File: config.mk
export PLATFORM = ihp-sg13g2
export DESIGN_NAME = mmio_bus_router_flat
export DESIGN_NICKNAME = d
export VERILOG_FILES = /design/src/rtl/mmio_bus_router_pkg.sv /design/src/rtl/mmio_bus_router_if.sv /design/src/rtl/mmio_bus_router_irq_pacer.sv /design/src/rtl/mmio_bus_router.sv /design/src/flat_wrapper.sv
export SDC_FILE = /design/constraint.sdc
export NUM_CORES = 1
export LEC_CHECK = 0
export BUFFER_PORTS_ARGS = -buffer_cell sg13g2_buf_2
export CAP_MARGIN = 0
export CORE_ASPECT_RATIO = 1.75
export CORE_UTILIZATION = 35
export CTS_CLUSTER_SIZE = 5
export DETAILED_ROUTE_END_ITERATION = 12
export MAX_ROUTING_LAYER = Metal4
export PLACE_DENSITY = 0.71
export SLEW_MARGIN = 20
export SYNTH_ARGS = -nofsm -noshare
export SYNTH_HDL_FRONTEND = slang
export SYNTH_HIERARCHICAL = 1
export SYNTH_SLANG_ARGS = --single-unit
File: constraint.sdc
create_clock -name clock -period 1.2 [get_ports clock]
set_input_delay 0.06 -clock clock [delete_from_list [all_inputs] [get_ports clock]]
set_output_delay 0.06 -clock clock [all_outputs]
set_load 0.005 [all_outputs]
File: src/rtl/mmio_bus_router_pkg.sv
// Shared MMIO bus constants: opcodes, status codes, FSM states and
// exception word builders used by the router and its IRQ pacer.
package mmio_bus_router_pkg;

    localparam logic [4:0] UMEM_OPM_READY = 5'h00;
    localparam logic [4:0] UMEM_OPM_RD_SL = 5'h0A;
    localparam logic [4:0] UMEM_OPM_RD_Q  = 5'h0B;
    localparam logic [4:0] UMEM_OPM_WR_SL = 5'h12;
    localparam logic [4:0] UMEM_OPM_WR_Q  = 5'h13;

    localparam logic [1:0] UMEM_OK_READY = 2'b00;
    localparam logic [1:0] UMEM_OK_OK    = 2'b01;
    localparam logic [1:0] UMEM_OK_HOLD  = 2'b10;

    localparam logic [3:0] EXC_IRQ   = 4'hC;
    localparam logic [3:0] EXC_FAULT = 4'hE;

    typedef enum logic [1:0] {
        IDLE,
        WAIT,
        DONE
    } state_t;

    function automatic logic [63:0] irq_word(input logic [1:0] port);
        return {48'h0, EXC_IRQ, 10'h000, port};
    endfunction

    function automatic logic [63:0] fault_word(input logic [31:0] addr);
        return {addr, 16'h0000, EXC_FAULT, 12'h001};
    endfunction

endpackage

File: src/rtl/mmio_bus_router_if.sv
// Upstream MMIO request bus plus the four-port device-side bus.
interface mmio_bus_router_if;

    logic [31:0]  mmioAddr;
    logic [4:0]   mmioOpm;
    logic [63:0]  mmioOutData;
    logic [63:0]  mmioInData;
    logic [1:0]   mmioOK;
    logic [63:0]  mmioExcIn;
    logic [31:0]  devAddr;
    logic [63:0]  devOutData;
    logic [19:0]  devOpm;
    logic [255:0] devInData;
    logic [7:0]   devOK;
    logic [3:0]   devIrq;

    modport master (
        output mmioAddr, mmioOpm, mmioOutData,
        output devInData, devOK, devIrq,
        input  mmioInData, mmioOK, mmioExcIn,
        input  devAddr, devOutData, devOpm
    );

    modport slave (
        input  mmioAddr, mmioOpm, mmioOutData,
        input  devInData, devOK, devIrq,
        output mmioInData, mmioOK, mmioExcIn,
        output devAddr, devOutData, devOpm
    );

endinterface

File: src/rtl/mmio_bus_router_irq_pacer.sv
// Captures device IRQ edges and bus faults, emitting one exception word
// at a time, fault first then lowest port, spaced by EXC_GAP cycles.
module mmio_irq_pacer
    import mmio_bus_router_pkg::*;
#(
    parameter logic [3:0] EXC_GAP = 4'd8
) (
    input  logic        clock,
    input  logic        reset,
    input  logic [3:0]  irq,
    input  logic        fault_set,
    input  logic [31:0] fault_addr,
    output logic [63:0] exc
);

    // Counting down from EXC_GAP-1 puts consecutive pulses EXC_GAP apart.
    localparam logic [3:0] GAP_LOAD =
        (EXC_GAP == 4'd0) ? 4'd0 : EXC_GAP - 4'd1;

    logic [3:0]  irq_prev;
    logic [3:0]  pend;
    logic        fault_pend;
    logic [31:0] fault_addr_q;
    logic [3:0]  gap;
    logic [3:0]  gap_n;
    logic [3:0]  clr;
    logic        clr_fault;
    logic [63:0] word;

    always_comb begin
        word      = '0;
        clr       = '0;
        clr_fault = 1'b0;
        gap_n     = (gap == 4'd0) ? 4'd0 : gap - 4'd1;
        if (gap == 4'd0) begin
            priority case (1'b1)
                fault_pend: begin
                    word      = fault_word(fault_addr_q);
                    clr_fault = 1'b1;
                    gap_n     = GAP_LOAD;
                end
                pend[0]: begin
                    word   = irq_word(2'd0);
                    clr[0] = 1'b1;
                    gap_n  = GAP_LOAD;
                end
                pend[1]: begin
                    word   = irq_word(2'd1);
                    clr[1] = 1'b1;
                    gap_n  = GAP_LOAD;
                end
                pend[2]: begin
                    word   = irq_word(2'd2);
                    clr[2] = 1'b1;
                    gap_n  = GAP_LOAD;
                end
                pend[3]: begin
                    word   = irq_word(2'd3);
                    clr[3] = 1'b1;
                    gap_n  = GAP_LOAD;
                end
                default: ;
            endcase
        end
    end

    always_ff @(posedge clock) begin
        if (reset) begin
            irq_prev     <= '0;
            pend         <= '0;
            fault_pend   <= 1'b0;
            fault_addr_q <= '0;
            gap          <= '0;
            exc          <= '0;
        end else begin
            irq_prev   <= irq;
            pend       <= (pend & ~clr) | (irq & ~irq_prev);
            fault_pend <= (fault_pend & ~clr_fault) | fault_set;
            if (fault_set) fault_addr_q <= fault_addr;
            gap        <= gap_n;
            exc        <= word;
        end
    end

endmodule

File: src/rtl/mmio_bus_router.sv
// Routes upstream MMIO requests to one of four address windows, with a
// per-request timeout that raises a fault exception.
module mmio_bus_router
    import mmio_bus_router_pkg::*;
#(
    parameter logic [11:0] BASE0   = 12'h00A,
    parameter logic [11:0] BASE1   = 12'h00B,
    parameter logic [11:0] BASE2   = 12'h00C,
    parameter logic [11:0] BASE3   = 12'h00D,
    parameter logic [7:0]  TIMEOUT = 8'd200,
    parameter logic [3:0]  EXC_GAP = 4'd8
) (
    input logic clock,
    input logic reset,
    mmio_bus_router_if.slave bus
);

    state_t      state, state_n;
    logic [1:0]  sel, sel_n;
    logic [31:0] addr_q, addr_n;
    logic [63:0] wdata_q, wdata_n;
    logic [63:0] rdata_q, rdata_n;
    logic [1:0]  ok_q, ok_n;
    logic [7:0]  timer, timer_n;
    logic [19:0] opm_out, opm_out_n;
    logic        fault_set;
    logic        hit;
    logic [1:0]  hit_sel;
    logic [11:0] base [4];
    logic [1:0]  ok_sel;
    logic [63:0] rd_sel;

    assign base[0] = BASE0;
    assign base[1] = BASE1;
    assign base[2] = BASE2;
    assign base[3] = BASE3;

    always_comb begin
        hit     = 1'b0;
        hit_sel = 2'd0;
        for (int i = 0; i < 4; i++) begin
            if (bus.mmioAddr[27:16] == base[i]) begin
                hit     = 1'b1;
                hit_sel = 2'(i);
            end
        end
    end

    assign ok_sel = bus.devOK[{sel, 1'b0} +: 2];
    assign rd_sel = bus.devInData[{sel, 6'd0} +: 64];

    always_comb begin
        state_n   = state;
        sel_n     = sel;
        addr_n    = addr_q;
        wdata_n   = wdata_q;
        rdata_n   = rdata_q;
        ok_n      = ok_q;
        timer_n   = timer;
        opm_out_n = opm_out;
        fault_set = 1'b0;
        unique case (state)
            IDLE: begin
                if (bus.mmioOpm != UMEM_OPM_READY) begin
                    addr_n  = bus.mmioAddr;
                    wdata_n = bus.mmioOutData;
                    sel_n   = hit_sel;
                    ok_n    = UMEM_OK_HOLD;
                    if (hit) begin
                        for (int i = 0; i < 4; i++) begin
                            opm_out_n[5*i +: 5] = (hit_sel == 2'(i)) ?
                                bus.mmioOpm : UMEM_OPM_READY;
                        end
                        timer_n = '0;
                        state_n = WAIT;
                    end else begin
                        rdata_n = '0;
                        state_n = DONE;
                    end
                end
            end
            WAIT: begin
                if (ok_sel == UMEM_OK_OK) begin
                    rdata_n   = rd_sel;
                    opm_out_n = '0;
                    ok_n      = UMEM_OK_OK;
                    state_n   = DONE;
                end else if (timer == TIMEOUT - 8'd1) begin
                    rdata_n   = '1;
                    opm_out_n = '0;
                    ok_n      = UMEM_OK_OK;
                    fault_set = 1'b1;
                    state_n   = DONE;
                end else begin
                    timer_n = timer + 8'd1;
                end
            end
            DONE: begin
                if (bus.mmioOpm == UMEM_OPM_READY) begin
                    ok_n    = UMEM_OK_READY;
                    state_n = IDLE;
                end else begin
                    ok_n = UMEM_OK_OK;
                end
            end
            default: state_n = IDLE;
        endcase
    end

    always_ff @(posedge clock) begin
        if (reset) begin
            state   <= IDLE;
            sel     <= '0;
            addr_q  <= '0;
            wdata_q <= '0;
            rdata_q <= '0;
            ok_q    <= UMEM_OK_READY;
            timer   <= '0;
            opm_out <= '0;
        end else begin
            state   <= state_n;
            sel     <= sel_n;
            addr_q  <= addr_n;
            wdata_q <= wdata_n;
            rdata_q <= rdata_n;
            ok_q    <= ok_n;
            timer   <= timer_n;
            opm_out <= opm_out_n;
        end
    end

    assign bus.mmioOK     = ok_q;
    assign bus.mmioInData = rdata_q;
    assign bus.devAddr    = addr_q;
    assign bus.devOutData = wdata_q;
    assign bus.devOpm     = opm_out;

    mmio_irq_pacer #(
        .EXC_GAP(EXC_GAP)
    ) u_pacer (
        .clock     (clock),
        .reset     (reset),
        .irq       (bus.devIrq),
        .fault_set (fault_set),
        .fault_addr(addr_q),
        .exc       (bus.mmioExcIn)
    );

endmodule

File: src/flat_wrapper.sv
// flat-port wrapper written by rule: the top's interface ports become plain ports
module mmio_bus_router_flat import mmio_bus_router_pkg::*;
#(
    parameter logic [11:0] BASE0   = 12'h00A,
    parameter logic [11:0] BASE1   = 12'h00B,
    parameter logic [11:0] BASE2   = 12'h00C,
    parameter logic [11:0] BASE3   = 12'h00D,
    parameter logic [7:0]  TIMEOUT = 8'd200,
    parameter logic [3:0]  EXC_GAP = 4'd8
)
  (clock, reset, bus_mmioAddr, bus_mmioOpm, bus_mmioOutData, bus_devInData, bus_devOK, bus_devIrq, bus_mmioInData, bus_mmioOK, bus_mmioExcIn, bus_devAddr, bus_devOutData, bus_devOpm);
  mmio_bus_router_if bus_i ();
  input logic clock;
  input logic reset;
  input wire logic [$bits(bus_i.mmioAddr)-1:0] bus_mmioAddr;
  input wire logic [$bits(bus_i.mmioOpm)-1:0] bus_mmioOpm;
  input wire logic [$bits(bus_i.mmioOutData)-1:0] bus_mmioOutData;
  input wire logic [$bits(bus_i.devInData)-1:0] bus_devInData;
  input wire logic [$bits(bus_i.devOK)-1:0] bus_devOK;
  input wire logic [$bits(bus_i.devIrq)-1:0] bus_devIrq;
  output wire logic [$bits(bus_i.mmioInData)-1:0] bus_mmioInData;
  output wire logic [$bits(bus_i.mmioOK)-1:0] bus_mmioOK;
  output wire logic [$bits(bus_i.mmioExcIn)-1:0] bus_mmioExcIn;
  output wire logic [$bits(bus_i.devAddr)-1:0] bus_devAddr;
  output wire logic [$bits(bus_i.devOutData)-1:0] bus_devOutData;
  output wire logic [$bits(bus_i.devOpm)-1:0] bus_devOpm;
  assign bus_i.mmioAddr = bus_mmioAddr;
  assign bus_i.mmioOpm = bus_mmioOpm;
  assign bus_i.mmioOutData = bus_mmioOutData;
  assign bus_i.devInData = bus_devInData;
  assign bus_i.devOK = bus_devOK;
  assign bus_i.devIrq = bus_devIrq;
  assign bus_mmioInData = bus_i.mmioInData;
  assign bus_mmioOK = bus_i.mmioOK;
  assign bus_mmioExcIn = bus_i.mmioExcIn;
  assign bus_devAddr = bus_i.devAddr;
  assign bus_devOutData = bus_i.devOutData;
  assign bus_devOpm = bus_i.devOpm;
  mmio_bus_router #(.BASE0(BASE0), .BASE1(BASE1), .BASE2(BASE2), .BASE3(BASE3), .TIMEOUT(TIMEOUT), .EXC_GAP(EXC_GAP)) u_core (.clock(clock), .reset(reset), .bus(bus_i));
endmodule
==> impl_metrics.json, run 1 <==
{
  "n_tap_cell": 0,
  "globalRouteTotalUtil": 0.140,
  "yosys.area_share.simple": 0.160,
  "violations": "setup timing",
  "crit_fanout": 8,
  "yosysSeqAreaShare": 0.545,
  "cp.arrival_ns": 1.43,
  "drv_cap": 0,
  "placed_area_sq_um": 33300,
  "die_h_um": 387,
  "start_kind": "flop",
  "fp-row-count": 92,
  "clk_path_buf_depth": 3,
  "power.density_nw_per_um2": 695,
  "synth_comb_area_leader": "simple AND/OR/NAND/NOR gates",
  "drv_fanout": 0,
  "syn_avg_cell_area_sq_um": 18.9,
  "peakVddDrop_uv": 30100,
  "drtAntennaViolNets": 0,
  "netlist_area_sq_um": 24700,
  "rsz0062_at_grt": "yes",
  "drv_slew": 0,
  "cts_made_buffers": 64,
  "postLayoutCellArea_sq_um": 38300,
  "setup_viol": 103,
  "synthXorXnorAreaFrac": 0.00117,
  "area_delta_synth_final_pct": 54.7,
  "p_leak_nw": 2320,
  "grt_start_max_net_pins": 9,
  "detailroute.via_count": 13039,
  "clock_skew_ns": 0.00702,
  "drt_wl_total_um": 72200,
  "end_kind": "flop",
  "dp_slack_ns": -0.312,
  "max_freq_mhz": 783,
  "cts_tree": "done",
  "layout-drive-gt1-share": 0.329,
  "drt_iter0_drc": 909,
  "core_area_sq_um": 69800,
  "overflow": 0,
  "io_buffers": 589,
  "insertion_delay_ns": 0.28,
  "worst_slack_ns": -0.0766,
  "status": "finished with violations",
  "hold_viol_final": 0,
  "wl_metal3_um": 32500,
  "clock_sinks": 275,
  "fin_crit_sh": 1.06,
  "clk_transition_reported_paths_ns": 0.02,
  "hold_class": "in -> reg",
  "fin_tns_setup_ns": -3.35,
  "antenna_found_initial": 0,
  "first_global_vias": 14176,
  "cts_htree_levels": 3,
  "synth_seq_cells": 275,
  "antenna_cells": 0,
  "die_x_um": 236,
  "wl_metal4_um": 3030,
  "synth_cells": 1308,
  "hpwl_um": 57800,
  "min_period_ns": 1.28,
  "root_buffer": "buf_16",
  "worst-slew-pin-transition_ns": 0.232,
  "criticalPathCategory": "reg -> reg",
  "synth-compound-area-share": 0.103,
  "relSlewSlack": 0.907,
  "crit_required_ns": 1.35,
  "wl_per_cell_um": 29.4,
  "drt-metal2-wl_um": 36700,
  "die_area_sq_um": 91200,
  "grt_pass1_wl_um": 106000,
  "pin_count": 617,
  "ys_types": 39,
  "final_net_count": 2825,
  "start_util": 0.354,
  "synth_ff_type": "dfrbpq_1",
  "via_per_inst": 5.30,
  "ys_warn_count": 5,
  "drt_pass1_iterations": 4,
  "route.detailed.drc": 0,
  "synth_mux_area_frac": 0.115,
  "place.gp.congestion": 0.896
}
==> cell type report <==
cell class | count | area [sq um]
fillers | 3582 | 31500
flip-flops and latches | 275 | 13500
repair buffers | 922 | 9730
multi-input cells | 813 | 9460
clock buffers | 70 | 2980
tie cells | 302 | 2190
inverters | 76 | 417
==> report_power, final <==
part / internal, mW / total, mW / switching [mW]
registers: 13.0 / 13.2 / 0.190
logic: 1.22 / 2.27 / 1.05
clock network: 7.89 / 11.2 / 3.27
==> metal layers <==
metal	track usage	up-vias	share of wire
Metal1	-	6750	-
Metal2	0.247	5940	0.51
Metal3	0.160	349	0.45
Metal4	0.00767	0	0.042
Metal5	-	-	0
==> what timing repair did <==
item | CTS | global route
pin swaps | 12 | 8
endpoints found under the setup margin | 127 | 168
hold endpoints to repair | 100 | 0
resized for setup | 36 | 30
setup buffers | 3 | 0
hold buffers | 96 | 0
==> metrics by stage <==
step                power [mW]  std cells  utilization  hold slack (ns)
floorplan                 14.1       1607            -            0.150
global placement          15.1       2289        0.477            0.224
detailed placement        15.2       2289        0.477            0.224
CTS                       26.6       2458        0.546          0.00561
global route              27.3       2458        0.548           0.0100
finish                    26.6       2458        0.548           0.0549
==> sequential cells by signal, summed over array words and instances (netlist names) <==
register	cells
u_core/u_pacer/exc	36
u_core/bus.mmioOK	2
u_core/timer	8
u_core/u_pacer/pend	4
u_core/u_pacer/fault_pend	1
u_core/bus.devAddr	32
u_core/bus.mmioInData	64
u_core/u_pacer/fault_addr_q	32
u_core/bus.devOutData	64
u_core/u_pacer/irq_prev	4
u_core/state	2
u_core/sel	2
u_core/u_pacer/gap	4
u_core/bus.devOpm	20
==> worst max-delay path, stage by stage (launching register included) <==
cell and delay, ns:
dfrbpq_2 0.18, mux4_1 0.24, buf_2 0.11, inv_1 0.04
nor3_2 0.14, buf_8 0.13, buf_8 0.09, buf_1 0.07
nand2b_1 0.08, a21oi_2 0.06
==> cell families (layout without fill, tap and decap cells) <==
family | after synthesis | after routing
and+or+nand+nor | 488 | 488
DFF | 275 | 275
AOI/OAI and AO/OA | 238 | 238
buffers and inverters | 217 | 1068
muxes | 85 | 85
other | 3 | 302
xor gates and xnor gates | 2 | 2
==> cell usage in the layout (no fill, tap or decap), drive strengths merged, types with 28 or more instances in the layout <==
cell type and instances:
nand2 305, inv 76, nand2b 44, a221oi 67, and2 34, dlygate4sd3 96
tiehi 275, dfrbpq 275, a21oi 147, mux4 65, buf 896, nor2 28
==> cells in the mapped netlist, types with 4 or more instances <==
library cell / number / share of area
nor3_1: 9 / 0.0033
mux2_1: 20 / 0.015
nor2b_1: 27 / 0.0099
nand3_1: 11 / 0.0040
a21o_1: 4 / 0.0021
buf_1: 98 / 0.029
mux4_1: 65 / 0.10
a21oi_1: 147 / 0.054
buf_16: 6 / 0.011
nand2b_1: 44 / 0.016
inv_1: 74 / 0.016
or2_1: 7 / 0.0026
buf_2: 21 / 0.0077
a221oi_1: 67 / 0.039
o21ai_1: 17 / 0.0062
nand2_1: 304 / 0.089
and2_1: 34 / 0.012
nand3b_1: 4 / 0.0021
nor2_1: 28 / 0.0082
dfrbpq_1: 275 / 0.54
buf_8: 6 / 0.0057
buf_4: 10 / 0.0059
==> worst paths after layout <==
path                            depth (start not counted)  slack [ns]                         endpoint                            start
worst min-delay path                                    3        0.05   u_core/u_pacer/fault_addr_q[5]                            reset
worst min register to register                          1        0.27           u_core/u_pacer/exc[43]  u_core/u_pacer/fault_addr_q[11]
worst max register to register                          9       -0.08  u_core/u_pacer/fault_addr_q[25]                    u_core/sel[1]
worst max-delay path                                    9       -0.08  u_core/u_pacer/fault_addr_q[25]                    u_core/sel[1]
No activity file was read; power rests on OpenSTA's default activity.
==> inputs of run 2 (changes only) <==
--- a/config.mk
+++ b/config.mk
@@ -18,3 +18,4 @@
 export SYNTH_HDL_FRONTEND = slang
 export SYNTH_HIERARCHICAL = 1
 export SYNTH_SLANG_ARGS = --single-unit
+export TNS_END_PERCENT = 1
==> run 2 against run 1 <==
  * The flow still finishes with violations (setup timing)
  * Combinational power is essentially flat
  * First-iteration DRC count shrank 2.8%
  * Final area shrank 0.42%
  * Register-to-register slack is essentially flat
  * Via count is essentially flat
  * Sequential cell count is the same
  * Critical path type unchanged
  * Highest routed layer unchanged
==> impl_metrics.json, run 2 (synthesized netlist as in run 1, its figures left out) <==
{
  "final_net_count": 2824,
  "clk_transition_reported_paths_ns": 0.02,
  "final_common_cell": "buf_2",
  "via_per_inst": 5.31,
  "rsz0062_at_grt": "yes",
  "intPower_mw": 22.1,
  "timing.hold.ws_ns": 0.0530,
  "r2r-end": "u_core/bus.mmioInData[48]",
  "n_tap_cell": 0,
  "regToRegStartpoint": "u_core/timer[4]",
  "route.detailed.drc": 0,
  "worst-slew-pin-transition_ns": 0.234,
  "final_cell_count_no_fill": 2457,
  "violations": "setup timing",
  "grtUsagemetal2": 0.247,
  "relSlewSlack": 0.907,
  "min_to": "u_core/u_pacer/fault_addr_q[5]",
  "worstHoldStart": "reset",
  "cp.arrival_ns": 1.39,
  "final_cell_mix": "647 x buf_2, 301 x nand2_1, 275 x tiehi",
  "p_sw_mw": 4.50,
  "io_buffers": 589,
  "p_comb_frac": 0.085,
  "top_usage_layer": "Metal2",
  "place.gp.congestion": 0.896,
  "use_metal3": 0.160,
  "core_area_sq_um": 69800,
  "p_leak_nw": 2320,
  "grt_pass1_wl_um": 106000,
  "drtAntennaViolNets": 0,
  "seq_power_share": 0.495,
  "min_period_ns": 1.27,
  "antenna_found_initial": 0,
  "insertion_delay_ns": 0.28,
  "die_area_sq_um": 91200,
  "switching_share": 0.169,
  "pin_count": 617,
  "reg2reg_depth": 8,
  "first_global_vias": 14167,
  "start_util": 0.354,
  "holdPathStages": 3,
  "power.density_nw_per_um2": 697,
  "layout-drive-gt1-share": 0.328,
  "die_x_um": 236,
  "drt_pass1_iterations": 5,
  "clock_sinks": 275,
  "clk_path_buf_depth": 3,
  "wl_per_cell_um": 29.3,
  "grt_start_max_net_pins": 9,
  "drt_iter0_drc": 884,
  "hold_class": "in -> reg",
  "peakVddDrop_uv": 31500,
  "root_buffer": "buf_16",
  "max_freq_mhz": 790,
  "clock_skew_ns": 0.00734,
  "fp-row-count": 92,
  "drv_cap": 0,
  "die_h_um": 387,
  "crit_required_ns": 1.32,
  "worst_slack_ns": -0.0656,
  "drt_wl_total_um": 72100,
  "hold_viol_final": 0,
  "drv_fanout": 0,
  "drv_slew": 0,
  "place_inst": 2289,
  "start_kind": "flop",
  "cts_htree_levels": 3,
  "power_frac_clock": 0.420,
  "reg2reg_slack_ns": -0.07,
  "finish.utilization": 0.546,
  "area_delta_synth_final_pct": 54.1,
  "detailroute.via_count": 13040,
  "status": "finished with violations",
  "hpwl_um": 57800,
  "crit_fanout": 8,
  "fin_crit_sh": 1.05,
  "overflow": 0,
  "cts_made_buffers": 64,
  "globalRouteTotalUtil": 0.140,
  "dp_slack_ns": -0.312,
  "antenna_cells": 0,
  "fin_tns_setup_ns": -1.83,
  "end_kind": "flop",
  "criticalPathCategory": "reg -> reg",
  "global_route.usage.metal4": 0.00767,
  "setup_viol": 79,
  "cts_tree": "done"
}
==> run 2: cell types whose count changed in the layout (fill, tap and decap cells not counted), sizes merged <==
cell	change
buf	-1
==> run 2: metrics by stage <==
step / instance area, sq um / total power, mW
detailed placement: 33300 / 15.2
global route: 38100 / 27.3
finish: 38100 / 26.6
global placement: 33300 / 15.1
floorplan: 26900 / 14.1
CTS: 38000 / 26.6
==> run 2: timing repair <==
item,in CTS,in global routing
cloned,0,0
endpoints found under the hold margin,100,0
resized for setup,32,26
hold buffers,96,0
pin swaps,25,31
setup endpoints to repair,127,168
setup buffers,2,0
==> run 2: worst max path at each step <==
| stage | from | to | slack [ns] | cells past startpoint |
|---|---|---|---|---|
| after floorplan | u_core/sel[1] | u_core/bus.mmioInData[44] | 0.001 | 9 |
| after global placement | bus_mmioAddr[24] | u_core/bus.mmioInData[49] | -0.30 | 9 |
| after detailed placement | bus_mmioAddr[24] | u_core/bus.mmioInData[51] | -0.31 | 9 |
| after CTS | u_core/timer[4] | u_core/u_pacer/fault_addr_q[3] | -0.08 | 9 |
| after global routing | u_core/sel[1] | u_core/u_pacer/fault_addr_q[6] | -0.18 | 9 |
| final | u_core/timer[4] | u_core/bus.mmioInData[48] | -0.07 | 8 |
==> run 2: layout make-up <==
type	count	area [sq um]
Clock buffer	70	2980
Fill cell	3602	31700
Inverter	76	417
Multi-Input combinational cell	813	9430
Sequential cell	275	13500
Tie cell	302	2190
Timing Repair Buffer	921	9600
==> run 2: per-layer routing <==
layer,wire [um],vias to the layer above,part of all wire
Metal1,-,6748,-
Metal2,36400,5918,0.51
Metal3,32500,374,0.45
Metal4,3150,0,0.044
Metal5,0,-,0
==> run 2: worst max-delay path: stages, from the launching register on <==
cell and delay, ns:
dfrbpq_1 0.17, or2_1 0.10, or4_1 0.20, nand3_1 0.06, nand3_1 0.10, buf_4 0.12, buf_8 0.10, buf_8 0.08
a221oi_1 0.17
==> run 2: power by group through the flow <==
stage	clock network (mW)	registers, mW	logic (mW)
after detailed placement	0	13.2	1.97
after global placement	0	13.2	1.92
after floorplan	0	13.2	0.872
after global routing	11.6	13.2	2.46
final	11.2	13.2	2.25
after CTS	11.3	13.1	2.20
==> inputs of run 3 (changes only) <==
--- a/config.mk
+++ b/config.mk
@@ -7,12 +7,14 @@
 export LEC_CHECK = 0
 export BUFFER_PORTS_ARGS = -buffer_cell sg13g2_buf_2
 export CAP_MARGIN = 0
+export CELL_PAD_IN_SITES_DETAIL_PLACEMENT = 1
+export CELL_PAD_IN_SITES_GLOBAL_PLACEMENT = 1
 export CORE_ASPECT_RATIO = 1.75
 export CORE_UTILIZATION = 35
 export CTS_CLUSTER_SIZE = 5
 export DETAILED_ROUTE_END_ITERATION = 12
 export MAX_ROUTING_LAYER = Metal4
-export PLACE_DENSITY = 0.71
+export PLACE_DENSITY = 0.86
 export SLEW_MARGIN = 20
 export SYNTH_ARGS = -nofsm -noshare
 export SYNTH_HDL_FRONTEND = slang
==> run 3 against run 2 <==
  * The flow still finishes with violations (setup timing)
  * Combinational power grew 12%
  * Critical path depth is 1 lower
  * Power grew 1.8%
  * Sequential share of layout area shrank 0.62 points
  * Global-route usage up 3.1 points
  * Final area rose by 1.8%
  * Via count increased by 7.9%
  * Largest cell class unchanged
==> impl_metrics.json, run 3 (synthesized netlist as in run 1, its figures left out) <==
{
  "n_tap_cell": 0,
  "critPathBufInv": 4,
  "pin_count": 617,
  "hold_viol_final": 0,
  "die_x_um": 236,
  "cts_made_buffers": 64,
  "path_cells": "mux4_1 -> buf_2 -> o21ai_1 -> buf_4 -> buf_16 -> buf_2 -> a221oi_1",
  "status": "finished with violations",
  "first_global_vias": 14835,
  "insertion_delay_ns": 0.29,
  "drv_fanout": 0,
  "antenna_found_initial": 1,
  "cts_htree_levels": 3,
  "wl_metal3_um": 37000,
  "overflow": 0,
  "clock_skew_ns": 0.0120,
  "max_freq_mhz": 763,
  "drv_slew": 0,
  "finish.utilization": 0.556,
  "final_net_count": 2832,
  "route.detailed.drc": 0,
  "crit_family": "buffers and inverters",
  "drv_cap": 0,
  "switching_share": 0.179,
  "cts_tree": "done",
  "hpwl_um": 64300,
  "drt_pass1_iterations": 4,
  "place.gp.congestion": 0.918,
  "final_cell_count_no_fill": 2467,
  "multi_input_area_sq_um": 9530,
  "rsz0062_at_grt": "yes",
  "violations": "setup timing",
  "grt_start_max_net_pins": 9,
  "core_area_sq_um": 69800,
  "globalRouteTotalUtil": 0.171,
  "start_util": 0.354,
  "p_comb_frac": 0.094,
  "final_common_cell": "buf_2",
  "num-fill-cells": 4547,
  "clock_sinks": 275,
  "clk_transition_reported_paths_ns": 0.02,
  "fp-row-count": 92,
  "drtAntennaViolNets": 0,
  "timing.hold.ws_ns": 0.103,
  "wl_metal4_um": 4290,
  "setup_viol": 111,
  "io_buffers": 589,
  "cp.arrival_ns": 1.45,
  "cp_slowest_cell": "mux4_1",
  "p_leak_nw": 2000,
  "area_delta_synth_final_pct": 56.9,
  "clk_path_buf_depth": 3,
  "drt_iter0_drc": 1094,
  "root_buffer": "buf_16",
  "hold_class": "in -> reg",
  "end_kind": "flop",
  "die_area_sq_um": 91200,
  "layout-drive-gt1-share": 0.339,
  "place_inst": 2292,
  "drt_wl_total_um": 89300,
  "maxUsedRoutingLayer": "Metal4",
  "fin_crit_sh": 1.09,
  "dp_slack_ns": -0.259,
  "crit_fanout": 6,
  "power.density_nw_per_um2": 697,
  "power_frac_clock": 0.419,
  "slowest_delay_ns": 0.27,
  "final_cell_mix": "641 x buf_2, 292 x nand2_1, 275 x tiehi",
  "ff_latch_area_sq_um": 13500,
  "crit_path_frequent_cell": "buf_2",
  "die_h_um": 387,
  "wl_per_cell_um": 36.2,
  "relSlewSlack": 0.903,
  "grt_pass1_wl_um": 127000,
  "peakVddDrop_uv": 11900,
  "seq_power_share": 0.488,
  "via_per_inst": 5.70,
  "fin_tns_setup_ns": -7.06,
  "intPower_mw": 22.2,
  "min_period_ns": 1.31,
  "drt-metal2-wl_um": 48000,
  "worst_slack_ns": -0.110,
  "worst-slew-pin-transition_ns": 0.242,
  "detailroute.via_count": 14070,
  "start_kind": "flop",
  "crit_required_ns": 1.34,
  "p_sw_mw": 4.84,
  "criticalPathCategory": "reg -> reg"
}
[run 3: cell types whose count changed in the layout (fill, tap and decap cells not counted), moves of 8 or more]
cell / delta
buf_8: +8
nand2_2: +9
a21oi_2: +10
nand2_1: -9
a21oi_1: -10
buf_16: +12
[run 3: through the flow]
step           area [sq um]  total power, mW
4_1_cts               38400             26.9
6_report              38800             27.0
2_1_floorplan         26900             14.1
3_5_place_dp          33500             15.3
3_3_place_gp          33500             15.2
5_1_grt               38800             27.7
[run 3: metal layers]
| layer | up-vias | track usage |
|---|---|---|
| Metal1 | 6765 | - |
| Metal2 | 6799 | 0.328 |
| Metal3 | 506 | 0.178 |
| Metal4 | 0 | 0.00612 |
| Metal5 | - | - |
[run 3: worst paths after layout]
kind                                  startpoint                   endpoint  slack (ns)  cells past startpoint
setup / recovery                   u_core/sel[1]  u_core/bus.mmioInData[24]       -0.11                      7
hold / removal                  bus_mmioAddr[19]     u_core/bus.devAddr[19]        0.10                      4
setup reg to reg                   u_core/sel[1]  u_core/bus.mmioInData[24]       -0.11                      7
hold reg to reg   u_core/u_pacer/fault_addr_q[3]     u_core/u_pacer/exc[35]        0.27                      1
[run 3: power groups by stage]
stage | registers [mW] | clock network [mW] | logic [mW]
5_1_grt | 13.2 | 11.8 | 2.72
2_1_floorplan | 13.2 | 0 | 0.872
3_3_place_gp | 13.2 | 0 | 1.98
4_1_cts | 13.2 | 11.3 | 2.38
3_5_place_dp | 13.2 | 0 | 2.06
6_report | 13.2 | 11.3 | 2.53
[run 3: area by class of cell]
type,count,area share
tie cells,302,0.0565
inverters,76,0.0108
diodes,1,0.000140
repair buffers,929,0.263
flip-flops and latches,275,0.347
clock buffers,71,0.0771
multi-input cells,813,0.245
[run 3: worst register-to-register path: cells and delay by family (launching register included)]
family / cells / stage delay (ns)
buffers and inverters: 4 / 0.46
AO/OA/AOI/OAI: 2 / 0.25
flip-flops: 1 / 0.19
multiplexers: 1 / 0.27
[run 3: timing repair]
item                                    in CTS  in global routing
hold endpoints to repair                   100                  0
setup buffers                                7                  0
gates cloned                                 0                  0
resized for setup                           56                 60
endpoints found under the setup margin     120                170
pin swaps                                   35                 13
hold buffers                                96                  0
